[src/rtl/md_pkg.sv]
// md_pkg: shared constants for the HI/LO multiply-divide sequencer.
//   Opcode encodings seen on aluop_in / md_aluop, FSM state type and
//   small opcode classification helpers.
package md_pkg;

   localparam int unsigned DATA_W = 32;
   localparam int unsigned OP_W   = 5;

   localparam logic [OP_W-1:0] MD_NOP   = 5'b00000;
   localparam logic [OP_W-1:0] MD_MULT  = 5'b10001;
   localparam logic [OP_W-1:0] MD_MULTU = 5'b10010;
   localparam logic [OP_W-1:0] MD_DIV   = 5'b10011;
   localparam logic [OP_W-1:0] MD_DIVU  = 5'b10100;

   typedef enum logic {
      ST_IDLE = 1'b0,
      ST_BUSY = 1'b1
   } md_state_e;

   // True for any opcode the md unit can execute
   function automatic logic is_md_op(input logic [OP_W-1:0] op);
      return (op == MD_MULT) || (op == MD_MULTU) || (op == MD_DIV) || (op == MD_DIVU);
   endfunction

   // True for the multiply family (short latency)
   function automatic logic is_mult_op(input logic [OP_W-1:0] op);
      return (op == MD_MULT) || (op == MD_MULTU);
   endfunction

endpackage

[src/rtl/md_busy_cnt.sv]
// md_busy_cnt: loadable down-counter tracking remaining busy cycles.
//   clk, reset   : clock, async active-high reset (counter -> 0)
//   load         : load load_val this cycle (wins over dec)
//   load_val     : value to load
//   dec          : decrement by one (saturates at zero)
//   zero         : counter currently equals zero
module md_busy_cnt #(
   parameter int unsigned W = 4
) (
   input  logic         clk,
   input  logic         reset,
   input  logic         load,
   input  logic [W-1:0] load_val,
   input  logic         dec,
   output logic         zero
);

   logic [W-1:0] cnt_q;
   logic [W-1:0] cnt_d;

   // Next count
   always_comb begin
      cnt_d = cnt_q;
      if (load) begin
         cnt_d = load_val;
      end else if (dec && (cnt_q != '0)) begin
         cnt_d = cnt_q - W'(1);
      end
   end

   // Count register
   always_ff @(posedge clk or posedge reset) begin
      if (reset) begin
         cnt_q <= '0;
      end else begin
         cnt_q <= cnt_d;
      end
   end

   assign zero = (cnt_q == '0);

endmodule

[src/rtl/md_ctrl.sv]
// md_ctrl: sequencer for the HI/LO multiply-divide unit in EX.
//   Latches operands/opcode on issue and holds them for MULT_CYCLES or
//   DIV_CYCLES busy cycles, stalls the pipeline on HI/LO traffic while
//   busy, and gates mthi/mtlo writes into the unit.
//   Inputs : clk, reset (async, active-high), start, aluop_in, da_in,
//            db_in, mt_we, mt_sel, mt_data, mf_req, flush
//   Outputs: stall (comb), busy, done, md_da, md_db, md_aluop,
//            md_wr (comb), md_sel/md_data (passthrough)
module md_ctrl
   import md_pkg::*;
#(
   parameter int unsigned MULT_CYCLES = 5,
   parameter int unsigned DIV_CYCLES  = 10,
   parameter int unsigned CNT_W       = 4
) (
   input  logic              clk,
   input  logic              reset,
   input  logic              start,
   input  logic [OP_W-1:0]   aluop_in,
   input  logic [DATA_W-1:0] da_in,
   input  logic [DATA_W-1:0] db_in,
   input  logic              mt_we,
   input  logic              mt_sel,
   input  logic [DATA_W-1:0] mt_data,
   input  logic              mf_req,
   input  logic              flush,
   output logic              stall,
   output logic              busy,
   output logic              done,
   output logic [DATA_W-1:0] md_da,
   output logic [DATA_W-1:0] md_db,
   output logic [OP_W-1:0]   md_aluop,
   output logic              md_wr,
   output logic              md_sel,
   output logic [DATA_W-1:0] md_data
);

   // Counter is loaded with latency-1 so zero marks the final busy cycle
   localparam logic [CNT_W-1:0] MULT_LOAD = CNT_W'(MULT_CYCLES - 1);
   localparam logic [CNT_W-1:0] DIV_LOAD  = CNT_W'(DIV_CYCLES - 1);

   md_state_e         state_q, state_d;
   logic [DATA_W-1:0] da_q, da_d;
   logic [DATA_W-1:0] db_q, db_d;
   logic [OP_W-1:0]   aluop_q, aluop_d;
   logic              cnt_load;
   logic              cnt_dec;
   logic [CNT_W-1:0]  cnt_val;
   logic              cnt_zero;

   md_busy_cnt #(
      .W (CNT_W)
   ) u_busy_cnt (
      .clk      (clk),
      .reset    (reset),
      .load     (cnt_load),
      .load_val (cnt_val),
      .dec      (cnt_dec),
      .zero     (cnt_zero)
   );

   // Next-state, operand capture and counter control
   always_comb begin
      state_d  = state_q;
      da_d     = da_q;
      db_d     = db_q;
      aluop_d  = aluop_q;
      cnt_load = 1'b0;
      cnt_dec  = 1'b0;
      cnt_val  = MULT_LOAD;
      case (state_q)
         ST_IDLE: begin
            // A flushed or unrecognised op never reaches the unit
            if (start && !flush && is_md_op(aluop_in)) begin
               da_d     = da_in;
               db_d     = db_in;
               aluop_d  = aluop_in;
               cnt_load = 1'b1;
               cnt_val  = is_mult_op(aluop_in) ? MULT_LOAD : DIV_LOAD;
               state_d  = ST_BUSY;
            end
         end
         ST_BUSY: begin
            // Flush is ignored here: an issued op always completes
            if (cnt_zero) begin
               aluop_d = MD_NOP;
               state_d = ST_IDLE;
            end else begin
               cnt_dec = 1'b1;
            end
         end
         default: begin
            state_d = ST_IDLE;
         end
      endcase
   end

   // State and operand registers
   always_ff @(posedge clk or posedge reset) begin
      if (reset) begin
         state_q <= ST_IDLE;
         da_q    <= '0;
         db_q    <= '0;
         aluop_q <= MD_NOP;
      end else begin
         state_q <= state_d;
         da_q    <= da_d;
         db_q    <= db_d;
         aluop_q <= aluop_d;
      end
   end

   assign busy     = (state_q == ST_BUSY);
   assign done     = busy & cnt_zero;
   assign stall    = busy & (start | mf_req | mt_we);
   // An md op in the same slot owns EX, so it suppresses the HI/LO write
   assign md_wr    = mt_we & ~busy & ~flush & ~start;
   assign md_sel   = mt_sel;
   assign md_data  = mt_data;
   assign md_da    = da_q;
   assign md_db    = db_q;
   assign md_aluop = aluop_q;

endmodule

[config.mk]
export PLATFORM = asap7
export DESIGN_NAME = md_ctrl
export DESIGN_NICKNAME = d
export VERILOG_FILES = /design/src/rtl/md_pkg.sv /design/src/rtl/md_busy_cnt.sv /design/src/rtl/md_ctrl.sv
export SDC_FILE = /design/constraint.sdc
export NUM_CORES = 1
export LEC_CHECK = 0
export BUFFER_PORTS_ARGS = -buffer_cell BUFx2_ASAP7_75t_R
export CORE_MARGIN = 2.5
export CORE_UTILIZATION = 51
export CORNER = BC
export DETAILED_ROUTE_END_ITERATION = 8
export GPL_TIMING_DRIVEN = 0
export PLACE_DENSITY_LB_ADDON = 0.25
export REMOVE_ABC_BUFFERS = 1
export SLEW_MARGIN = 20
export SYNTH_ARGS = -nofsm -noshare
export SYNTH_HDL_FRONTEND = slang
export SYNTH_HIERARCHICAL = 1
export SYNTH_MINIMUM_KEEP_SIZE = 0
export SYNTH_SLANG_ARGS = --single-unit
[constraint.sdc]
# times in ps, capacitances in fF
create_clock -name clk -period 583 [get_ports clk]
set_input_delay 87.45 -clock clk [delete_from_list [all_inputs] [get_ports clk]]
set_output_delay 87.45 -clock clk [all_outputs]
set_load 0.5 [all_outputs]
==> flow_summary.json, run 1 <==
{
  "ys_top_cells_by_count": "INVx1 (80), DFFASRHQNx1 (74), AO21x1 (68)",
  "grt-ovfl-total": 0,
  "max-cap-violations": 0,
  "cp_top_family": "simple AND/OR/NAND/NOR gates",
  "cts-htree-levels": 3,
  "yosys.area.top_type": "DFFASRHQNx1",
  "synth-compound-area-share": 0.260,
  "required_ps": 613,
  "synth-simple-area-share": 0.0488,
  "die_h_um": 15.2,
  "power_density_mw_per_mm2": 13200,
  "worst_pin_slew_ps": 213,
  "setup_violations": 0,
  "dr_wl_m4_um": 321,
  "clkSinkCount": 74,
  "path_clk_slew_ps": 27,
  "hp-class": "register to register",
  "max_slew_margin": 0.335,
  "grt_pass1_vias": 3744,
  "crit_path_max_incr_delay_ps": 135,
  "yosysSeqAreaShare": 0.530,
  "worstSetupEndpointType": "register",
  "reg2regPathDepth": 6,
  "drcViolationCount": 0,
  "cts_root_buf": "BUFx2",
  "drv_slew": 0,
  "rrSetupSlack_ps": 161,
  "hold_viol": 0,
  "wl_m3_um": 476,
  "synth_async_sr_flop_share": 1.00,
  "dp.cells": 621,
  "crit_path_cell_trace": "BUFx2, INVx2, AND5x2, NAND2x2, INVx1, INVx1, OR2x2, OA31x2",
  "syn_inst": 381,
  "grt_max_degree": 71,
  "drive_above_1_share": 0.440,
  "min_path_cells": 1,
  "r2r_start": "busy$_DFF_PP0_",
  "clock_path_buffers": 2,
  "yosysWarnings": 33,
  "critPathArrivalTime_ps": 453,
  "rows": 36,
  "cts_tree": "built",
  "start_util": 0.539,
  "grtUsageTotal": 0.0750,
  "vias": 3952,
  "period_share": 0.726,
  "fin_crit_ps": 423,
  "fin_nets": 668,
  "post-cts-setup-buffers": 0,
  "dp_hpwl_mm": 1.15,
  "synth_top_area_share": 0.530,
  "fin_cells": 636,
  "num_io_pins": 214,
  "crit_type": "input port to register",
  "synth_xor_area_frac": 0.00331,
  "m2Wirelength_um": 454,
  "synthFlopType": "DFFASRHQNx1",
  "path_buf_inv": 4,
  "power_mw": 0.889,
  "die_area_um2": 231,
  "synth_adder_area_share": 0,
  "synth_cell_types": 29,
  "syn_to_final_growth_pct": 27.2,
  "synth_comb_area_leader": "compound AO/OA/AOI/OAI gates",
  "avgSynthCellArea_um2": 0.139,
  "grt_pass1_wl_mm": 2.13,
  "max_freq_ghz": 2.36,
  "syn-cell-area_um2": 52.9,
  "routedWlPerCell_um": 2.30,
  "final_antenna_net_count": 0,
  "io_buffers": 147,
  "cp_common_cell": "INVx1",
  "start_kind": "input port",
  "final.setup_skew_ps": 4.82,
  "cp_slowest_cell": "NAND2x2",
  "p_leak_nw": 29.0,
  "drt-pass1-iter-count": 4,
  "wl_mm": 1.47,
  "ir_drop_uv": 4080,
  "synth_seq_cells": 74,
  "antennaDiodeCount": 0,
  "cts_buffers": 9,
  "status": "finished clean",
  "core_area_um2": 98.2,
  "clkLatencyLatePin_ps": 46,
  "cts_resized": 0,
  "r2r-end": "u_busy_cnt/cnt_q[2]$_DFFE_PP0P_",
  "rsz0062_at_grt": "no",
  "crit_fanout": 70,
  "drt_iter0_drc": 138,
  "yosysMostFrequentCell": "INVx1",
  "die_x_um": 15.2,
  "fin_tns_setup_ps": 0,
  "min-delay-start": "md_aluop[4]$_DFFE_PP0P_",
  "yosys-top-cells-area": "DFFASRHQNx1 (53%), OA21x2 (12%), AO21x1 (11%)",
  "avgViaCountPerCell": 6.21,
  "postCtsHoldBufs": 0,
  "hold_path_end": "md_aluop[4]$_DFFE_PP0P_",
  "gp_congestion": 0.529
}
-- state kept, by name, summed over array words and instances (netlist names) --
register	cells
md_aluop	5
md_da	32
busy	1
md_db	32
u_busy_cnt/cnt_q	4
-- kinds of logic after synthesis --
family	after synthesis
XOR/XNOR	1
flip-flops	74
AO/OA/AOI/OAI	140
buffers and inverters	138
other	3
AND/OR/NAND/NOR	25
-- per-stage QoR --
step	hold slack [ps]	util	area (um2)	setup WS, ps
2_1_floorplan	37.2	-	51.5	135
5_1_grt	36.2	0.686	67.3	139
3_5_place_dp	38.7	0.668	65.5	129
4_1_cts	38.7	0.686	67.3	177
3_3_place_gp	38.5	0.655	64.3	36.8
6_report	38.6	0.686	67.3	160
-- placed cells by master, fill, tap and decap left out, drive strengths merged, types with 2 or more instances in the layout --
cell / n
NOR2: 6
AND2: 3
OA31: 2
OAI21: 2
AO21: 68
AND3: 7
OR2: 2
BUF: 166
DFFASRHQN: 74
TIEHI: 74
NAND2: 2
OA21: 64
INV: 83
AND4: 3
-- worst max path at each step --
stage                              start                               to  slack [ps]  depth (start not counted)
final                              flush  u_busy_cnt/cnt_q[2]$_DFFE_PP0P_         160                          8
after floorplan              aluop_in[0]  u_busy_cnt/cnt_q[0]$_DFFE_PP0P_         135                          7
after CTS                          flush  u_busy_cnt/cnt_q[2]$_DFFE_PP0P_         177                          8
after detailed placement           flush  u_busy_cnt/cnt_q[0]$_DFFE_PP0P_         129                          8
after global placement       aluop_in[0]  u_busy_cnt/cnt_q[0]$_DFFE_PP0P_          37                          8
after global routing      busy$_DFF_PP0_  u_busy_cnt/cnt_q[2]$_DFFE_PP0P_         139                          6
-- layer usage --
layer	GRT usage	part of all wire
M3	0.103	0.32
M7	0	0
M4	0.0810	0.22
M5	0.0505	0.11
M2	0.136	0.31
M6	0.0203	0.029
-- layout make-up --
type | count | area (um2)
inverters | 83 | 3.69
tie cells | 75 | 3.28
well taps | 72 | 2.10
flip-flops and latches | 74 | 28.1
fillers | 504 | 30.8
clock buffers | 15 | 1.78
repair buffers | 151 | 11.9
multi-input cells | 166 | 16.5
-- where the power goes --
group	internal, mW	switching [mW]
clock	0.0726	0.0627
sequential	0.321	0.0355
combinational	0.243	0.155
total	0.636	0.254
(Power assumes the default switching activity.)
==> run 2: changes to the inputs <==
--- a/config.mk
+++ b/config.mk
@@ -7,7 +7,7 @@
 export LEC_CHECK = 0
 export BUFFER_PORTS_ARGS = -buffer_cell BUFx2_ASAP7_75t_R
 export CORE_MARGIN = 2.5
-export CORE_UTILIZATION = 51
+export CORE_UTILIZATION = 47
 export CORNER = BC
 export DETAILED_ROUTE_END_ITERATION = 8
 export GPL_TIMING_DRIVEN = 0
==> constraint.sdc (replaced) <==
# times in ps, capacitances in fF
create_clock -name clk -period 390 [get_ports clk]
set_input_delay 58.5 -clock clk [delete_from_list [all_inputs] [get_ports clk]]
set_output_delay 58.5 -clock clk [all_outputs]
set_load 0.5 [all_outputs]
==> flow_summary.json, run 2 (same netlist as run 1, synthesis figures left out) <==
{
  "cts-htree-levels": 3,
  "crit_path_max_incr_delay_ps": 139,
  "drv_slew": 0,
  "gr-max-usage-layer": "M2",
  "start_kind": "register",
  "path_clk_slew_ps": 26,
  "vias": 4004,
  "fin_nets": 669,
  "period_share": 0.885,
  "gp_congestion": 0.543,
  "avgViaCountPerCell": 6.25,
  "p_leak_nw": 28.8,
  "m3_usage": 0.105,
  "antennaDiodeCount": 0,
  "wl_mm": 1.50,
  "rows": 38,
  "hp-class": "input port to asynchronous set/reset pin",
  "ir_drop_uv": 6880,
  "setup_violations": 0,
  "worstSetupEndpointType": "register",
  "io_buffers": 147,
  "critPathArrivalTime_ps": 378,
  "clock_path_buffers": 2,
  "power_mw": 1.32,
  "grtUsageTotal": 0.0716,
  "crit_fanout": 72,
  "clkSinkCount": 74,
  "grt_pass1_wl_mm": 2.17,
  "crit_type": "register to register",
  "syn_to_final_growth_pct": 27.1,
  "r2r-end": "md_da[10]$_DFFE_PP0P_",
  "final_antenna_net_count": 0,
  "max_freq_ghz": 2.90,
  "required_ps": 423,
  "fillers": 621,
  "clkLatencyLatePin_ps": 46,
  "drt_iter0_drc": 115,
  "final_area_um2": 67.3,
  "reg2regPathDepth": 3,
  "rsz0062_at_grt": "no",
  "core_area_um2": 108,
  "fin_crit_ps": 345,
  "place_area_um2": 65.4,
  "rrSetupSlack_ps": 45,
  "num_io_pins": 214,
  "max-cap-violations": 0,
  "start_util": 0.490,
  "final.setup_skew_ps": 4.22,
  "drt-pass1-iter-count": 4,
  "status": "finished clean",
  "dp_hpwl_mm": 1.14,
  "globalRoutem4Util": 0.0702,
  "r2r_start": "busy$_DFF_PP0_",
  "final_common_cell": "BUFx2",
  "drive_above_1_share": 0.437,
  "drcViolationCount": 0,
  "path_buf_inv": 0,
  "grt_max_degree": 72,
  "crit_path_cell_trace": "AND5x2, NAND2x1, OA21x2",
  "grt_use_m2": 0.129,
  "fin_tns_setup_ps": 0,
  "cts_resized": 0,
  "die_area_um2": 244,
  "grt_pass1_vias": 3770,
  "fin_util": 0.623,
  "layout_common_cells": "BUFx2 (156), INVx1 (79), DFFASRHQNx1 (74), TIEHIx1 (74), AO21x1 (68)",
  "cts_tree": "built",
  "cts_root_buf": "BUFx2",
  "max_slew_margin": 0.300,
  "die_x_um": 15.6,
  "die_h_um": 15.6,
  "cp_top_family": "simple AND/OR/NAND/NOR gates",
  "grt-ovfl-total": 0,
  "worst_pin_slew_ps": 224,
  "power_density_mw_per_mm2": 19700,
  "cts_buffers": 9,
  "routedWlPerCell_um": 2.34,
  "hold_viol": 0,
  "cp_slowest_cell": "NAND2x1"
}
[run 2: changes by cell type in the layout (fill, tap and decap cells not counted)]
cell	before	now
NAND2x1	1	3
INVx5	0	1
BUFx2	157	156
BUFx8	2	1
BUFx12f	1	0
INVx3	0	1
[run 2: how the worst max path moves through the flow]
| stage | start | endpoint | cells past startpoint |
|---|---|---|---|
| finish | busy$_DFF_PP0_ | md_da[10]$_DFFE_PP0P_ | 3 |
| global route | busy$_DFF_PP0_ | md_da[0]$_DFFE_PP0P_ | 3 |
| CTS | busy$_DFF_PP0_ | u_busy_cnt/cnt_q[1]$_DFFE_PP0P_ | 6 |
| detailed placement | flush | u_busy_cnt/cnt_q[1]$_DFFE_PP0P_ | 8 |
| global placement | aluop_in[0] | u_busy_cnt/cnt_q[0]$_DFFE_PP0P_ | 8 |
| floorplan | aluop_in[0] | u_busy_cnt/cnt_q[0]$_DFFE_PP0P_ | 7 |
[run 2: worst reg2reg max path, delay by kind of cell, from the launching register on]
family	cells	stage delay, ps
simple gates	2	233
flops	1	56
compound gates	1	44
[run 2: per-stage QoR]
step | hold WS, ps | std cells | setup WS, ps
after global routing | 7.90 | 641 | 31.0
after detailed placement | 38.3 | 624 | -46.8
after global placement | 38.2 | 621 | -125
final | 11.1 | 641 | 44.7
after CTS | 8.88 | 640 | 28.0
after floorplan | 37.2 | 398 | -28.8
[run 2: area by class of cell]
| type | count | area (um2) | area share |
|---|---|---|---|
| flip-flops and latches | 74 | 28.1 | 0.417 |
| multi-input cells | 168 | 16.7 | 0.248 |
| clock buffers | 13 | 1.53 | 0.0228 |
| inverters | 83 | 3.69 | 0.0548 |
| tie cells | 75 | 3.28 | 0.0488 |
| clock inverters | 2 | 0.175 | 0.00260 |
| well taps | 76 | 2.22 | 0.0329 |
| repair buffers | 150 | 11.7 | 0.174 |
[run 2: routing by layer]
metal | vias to the layer above | routed length, um
M4 | 146 | 290
M2 | 2049 | 476
M5 | 30 | 163
M6 | 2 | 41
M3 | 321 | 528
M1 | 1456 | -
M7 | - | 0
[run 2: where the power goes]
part | internal (mW) | total, mW | switching, mW
Clock | 0.0976 | 0.197 | 0.0998
Sequential | 0.479 | 0.533 | 0.0534
Combinational | 0.361 | 0.594 | 0.233
Total | 0.938 | 1.32 | 0.386
[run 2: repair_timing]
| item | 4_1_cts | 5_1_grt |
|---|---|---|
| cloned | 1 | 1 |
| hold buffers | 0 | 0 |
| setup buffers | 0 | 0 |
| hold endpoints to repair | 0 | 0 |
| setup endpoints to repair | 3 | 1 |
| pin swaps | 1 | 1 |
==> run 3: changes to the inputs <==
--- a/config.mk
+++ b/config.mk
@@ -5,9 +5,10 @@
 export SDC_FILE = /design/constraint.sdc
 export NUM_CORES = 1
 export LEC_CHECK = 0
+export ABC_AREA = 1
 export BUFFER_PORTS_ARGS = -buffer_cell BUFx2_ASAP7_75t_R
 export CORE_MARGIN = 2.5
-export CORE_UTILIZATION = 47
+export CORE_UTILIZATION = 49
 export CORNER = BC
 export DETAILED_ROUTE_END_ITERATION = 8
 export GPL_TIMING_DRIVEN = 0
==> flow_summary.json, run 3 <==
{
  "internal-power_mw": 0.782,
  "avgSynthCellArea_um2": 0.131,
  "drt_iter0_drc": 47,
  "clkSinkCount": 74,
  "synth_xor_area_frac": 0.00543,
  "start_kind": "register",
  "crit_fanout": 22,
  "synth_seq_cells": 74,
  "yosys-top-cells-area": "DFFASRHQNx1 (47%), NAND2x1 (29%), INVx1 (6.1%)",
  "ir_drop_uv": 6940,
  "power_mw": 1.21,
  "rsz0062_at_grt": "no",
  "max_slew_margin": 0.676,
  "period_share": 0.655,
  "synth_adder_area_share": 0,
  "clkLatencyLatePin_ps": 46,
  "reg2regPathDepth": 9,
  "die_h_um": 16.0,
  "clock_path_buffers": 2,
  "grt-ovfl-total": 0,
  "fin_cells": 724,
  "worstSetupEndpointType": "register",
  "final_antenna_net_count": 0,
  "required_ps": 422,
  "syn-cell-area_um2": 59.1,
  "dp_hpwl_mm": 1.23,
  "syn_to_final_growth_pct": 26.4,
  "cts_resized": 0,
  "wl_mm": 1.50,
  "yosys.area.top_type": "DFFASRHQNx1",
  "ys_top_cells_by_count": "NAND2x1 (194), INVx1 (83), DFFASRHQNx1 (74)",
  "synth-compound-area-share": 0.0360,
  "rows": 39,
  "p_sw_frac": 0.354,
  "core_area_um2": 115,
  "power_density_mw_per_mm2": 16200,
  "layout_common_cells": "NAND2x1 (194), BUFx2 (150), INVx1 (82), DFFASRHQNx1 (74), TIEHIx1 (74)",
  "path_clk_slew_ps": 16,
  "pre_cts_ws_ps": 126,
  "critPathArrivalTime_ps": 287,
  "start_util": 0.514,
  "hold_viol": 0,
  "cts_buffers": 9,
  "avgViaCountPerCell": 5.63,
  "max_freq_ghz": 3.91,
  "status": "finished clean",
  "cp_slowest_cell": "DFFASRHQNx1",
  "hp-class": "input port to asynchronous set/reset pin",
  "gp_congestion": 0.532,
  "num_io_pins": 214,
  "synth_top_area_share": 0.475,
  "p_leak_nw": 38.4,
  "drcViolationCount": 0,
  "dp.cells": 709,
  "fin_nets": 750,
  "place_area_um2": 73.2,
  "crit_path_max_incr_delay_ps": 59,
  "cts_tree": "built",
  "synth-simple-area-share": 0.348,
  "synthFlopType": "DFFASRHQNx1",
  "cts-htree-levels": 3,
  "grt_pass1_wl_mm": 2.28,
  "crit_type": "register to register",
  "die_x_um": 16.0,
  "fillers": 642,
  "grt_max_degree": 35,
  "pwr-share-clk": 0.144,
  "grtUsageTotal": 0.0706,
  "share_comb_of_total_power": 0.452,
  "yosysWarnings": 33,
  "grt_pass1_vias": 4092,
  "final_area_um2": 74.7,
  "synth_comb_area_leader": "simple AND/OR/NAND/NOR gates",
  "power_switching_mw": 0.429,
  "setup_violations": 0,
  "io_buffers": 147,
  "synth_async_sr_flop_share": 1.00,
  "antennaDiodeCount": 0,
  "max-cap-violations": 0,
  "seqPwrFrac": 0.404,
  "drt-pass1-iter-count": 3,
  "post-cts-setup-buffers": 0,
  "fin_crit_ps": 256,
  "yosysMostFrequentCell": "NAND2x1",
  "postCtsHoldBufs": 0,
  "drv_slew": 0,
  "cts_root_buf": "BUFx4",
  "final.setup_skew_ps": 2.36,
  "routedWlPerCell_um": 2.08,
  "crit_path_cell_trace": "INVx4, NOR2x2, INVx2, NOR2x2, NAND2x2, BUFx16f, BUFx16f, NAND2x1, NAND2x1",
  "synth_cell_types": 28,
  "yosysSeqAreaShare": 0.475,
  "syn_inst": 452,
  "vias": 4076,
  "worst_pin_slew_ps": 104,
  "drive_above_1_share": 0.294,
  "worst_slack_ps": 134,
  "final_common_cell": "NAND2x1",
  "die_area_um2": 255
}
==> run 3: logic make-up after synthesis <==
logic type	Yosys count
AOI/OAI and AO/OA	18
xor gates and xnor gates	2
buffers and inverters	132
DFF	74
other	3
and+or+nand+nor	223
==> run 3: path summary, 6_finish.rpt <==
| check | endpoint | startpoint | slack (ps) |
|---|---|---|---|
| max | md_da[12]$_DFFE_PP0P_ | busy$_DFF_PP0_ | 134 |
| min | u_busy_cnt/cnt_q[0]$_DFFE_PP0P_ | reset | 14 |
| max reg2reg | md_da[12]$_DFFE_PP0P_ | busy$_DFF_PP0_ | 134 |
| min reg2reg | md_aluop[2]$_DFFE_PP0P_ | md_aluop[2]$_DFFE_PP0P_ | 39 |
| max in group asynchronous | md_db[11]$_DFFE_PP0P_ | reset | 328 |
| min in group clk | md_da[10]$_DFFE_PP0P_ | da_in[10] | 23 |
==> run 3: final cells by class <==
cell class	count	area, um2	share of cell area
tie	75	3.28	0.0439
tap	78	2.27	0.0305
clock inverter	2	0.160	0.00215
multi-input combinational	243	23.1	0.309
inverter	86	3.85	0.0516
clock buffer	13	1.31	0.0176
timing repair buffer	153	12.6	0.169
sequential	74	28.1	0.376
==> run 3: routing by layer <==
layer | routed length [um] | GRT usage | share of wire
M7 | 0 | 0 | 0
M6 | 48 | 0.0202 | 0.032
M5 | 159 | 0.0446 | 0.11
M4 | 240 | 0.0584 | 0.16
M3 | 562 | 0.109 | 0.37
M2 | 492 | 0.132 | 0.33
==> run 3: metrics by stage <==
step | hold WS, ps | util | TNS [ps]
global route | 12.0 | 0.650 | 0
detailed placement | 38.4 | 0.637 | 0
CTS | 12.4 | 0.650 | 0
floorplan | 37.0 | - | -53.0
finish | 13.8 | 0.650 | 0
global placement | 38.1 | 0.620 | -1338
==> run 3: power by group through the flow <==
stage | sequential, mW | clock, mW | combinational [mW]
after floorplan | 0.492 | 0 | 0.357
after global placement | 0.497 | 0 | 0.547
after detailed placement | 0.497 | 0 | 0.554
after CTS | 0.489 | 0.177 | 0.559
after global routing | 0.494 | 0.186 | 0.586
final | 0.488 | 0.174 | 0.547
==> run 3: worst max-delay path: cells and delay by family, from the launching register on <==
family                 cells  cell delay [ps]
and+or+nand+nor            5               91
buffers and inverters      4               75
DFF                        1               59
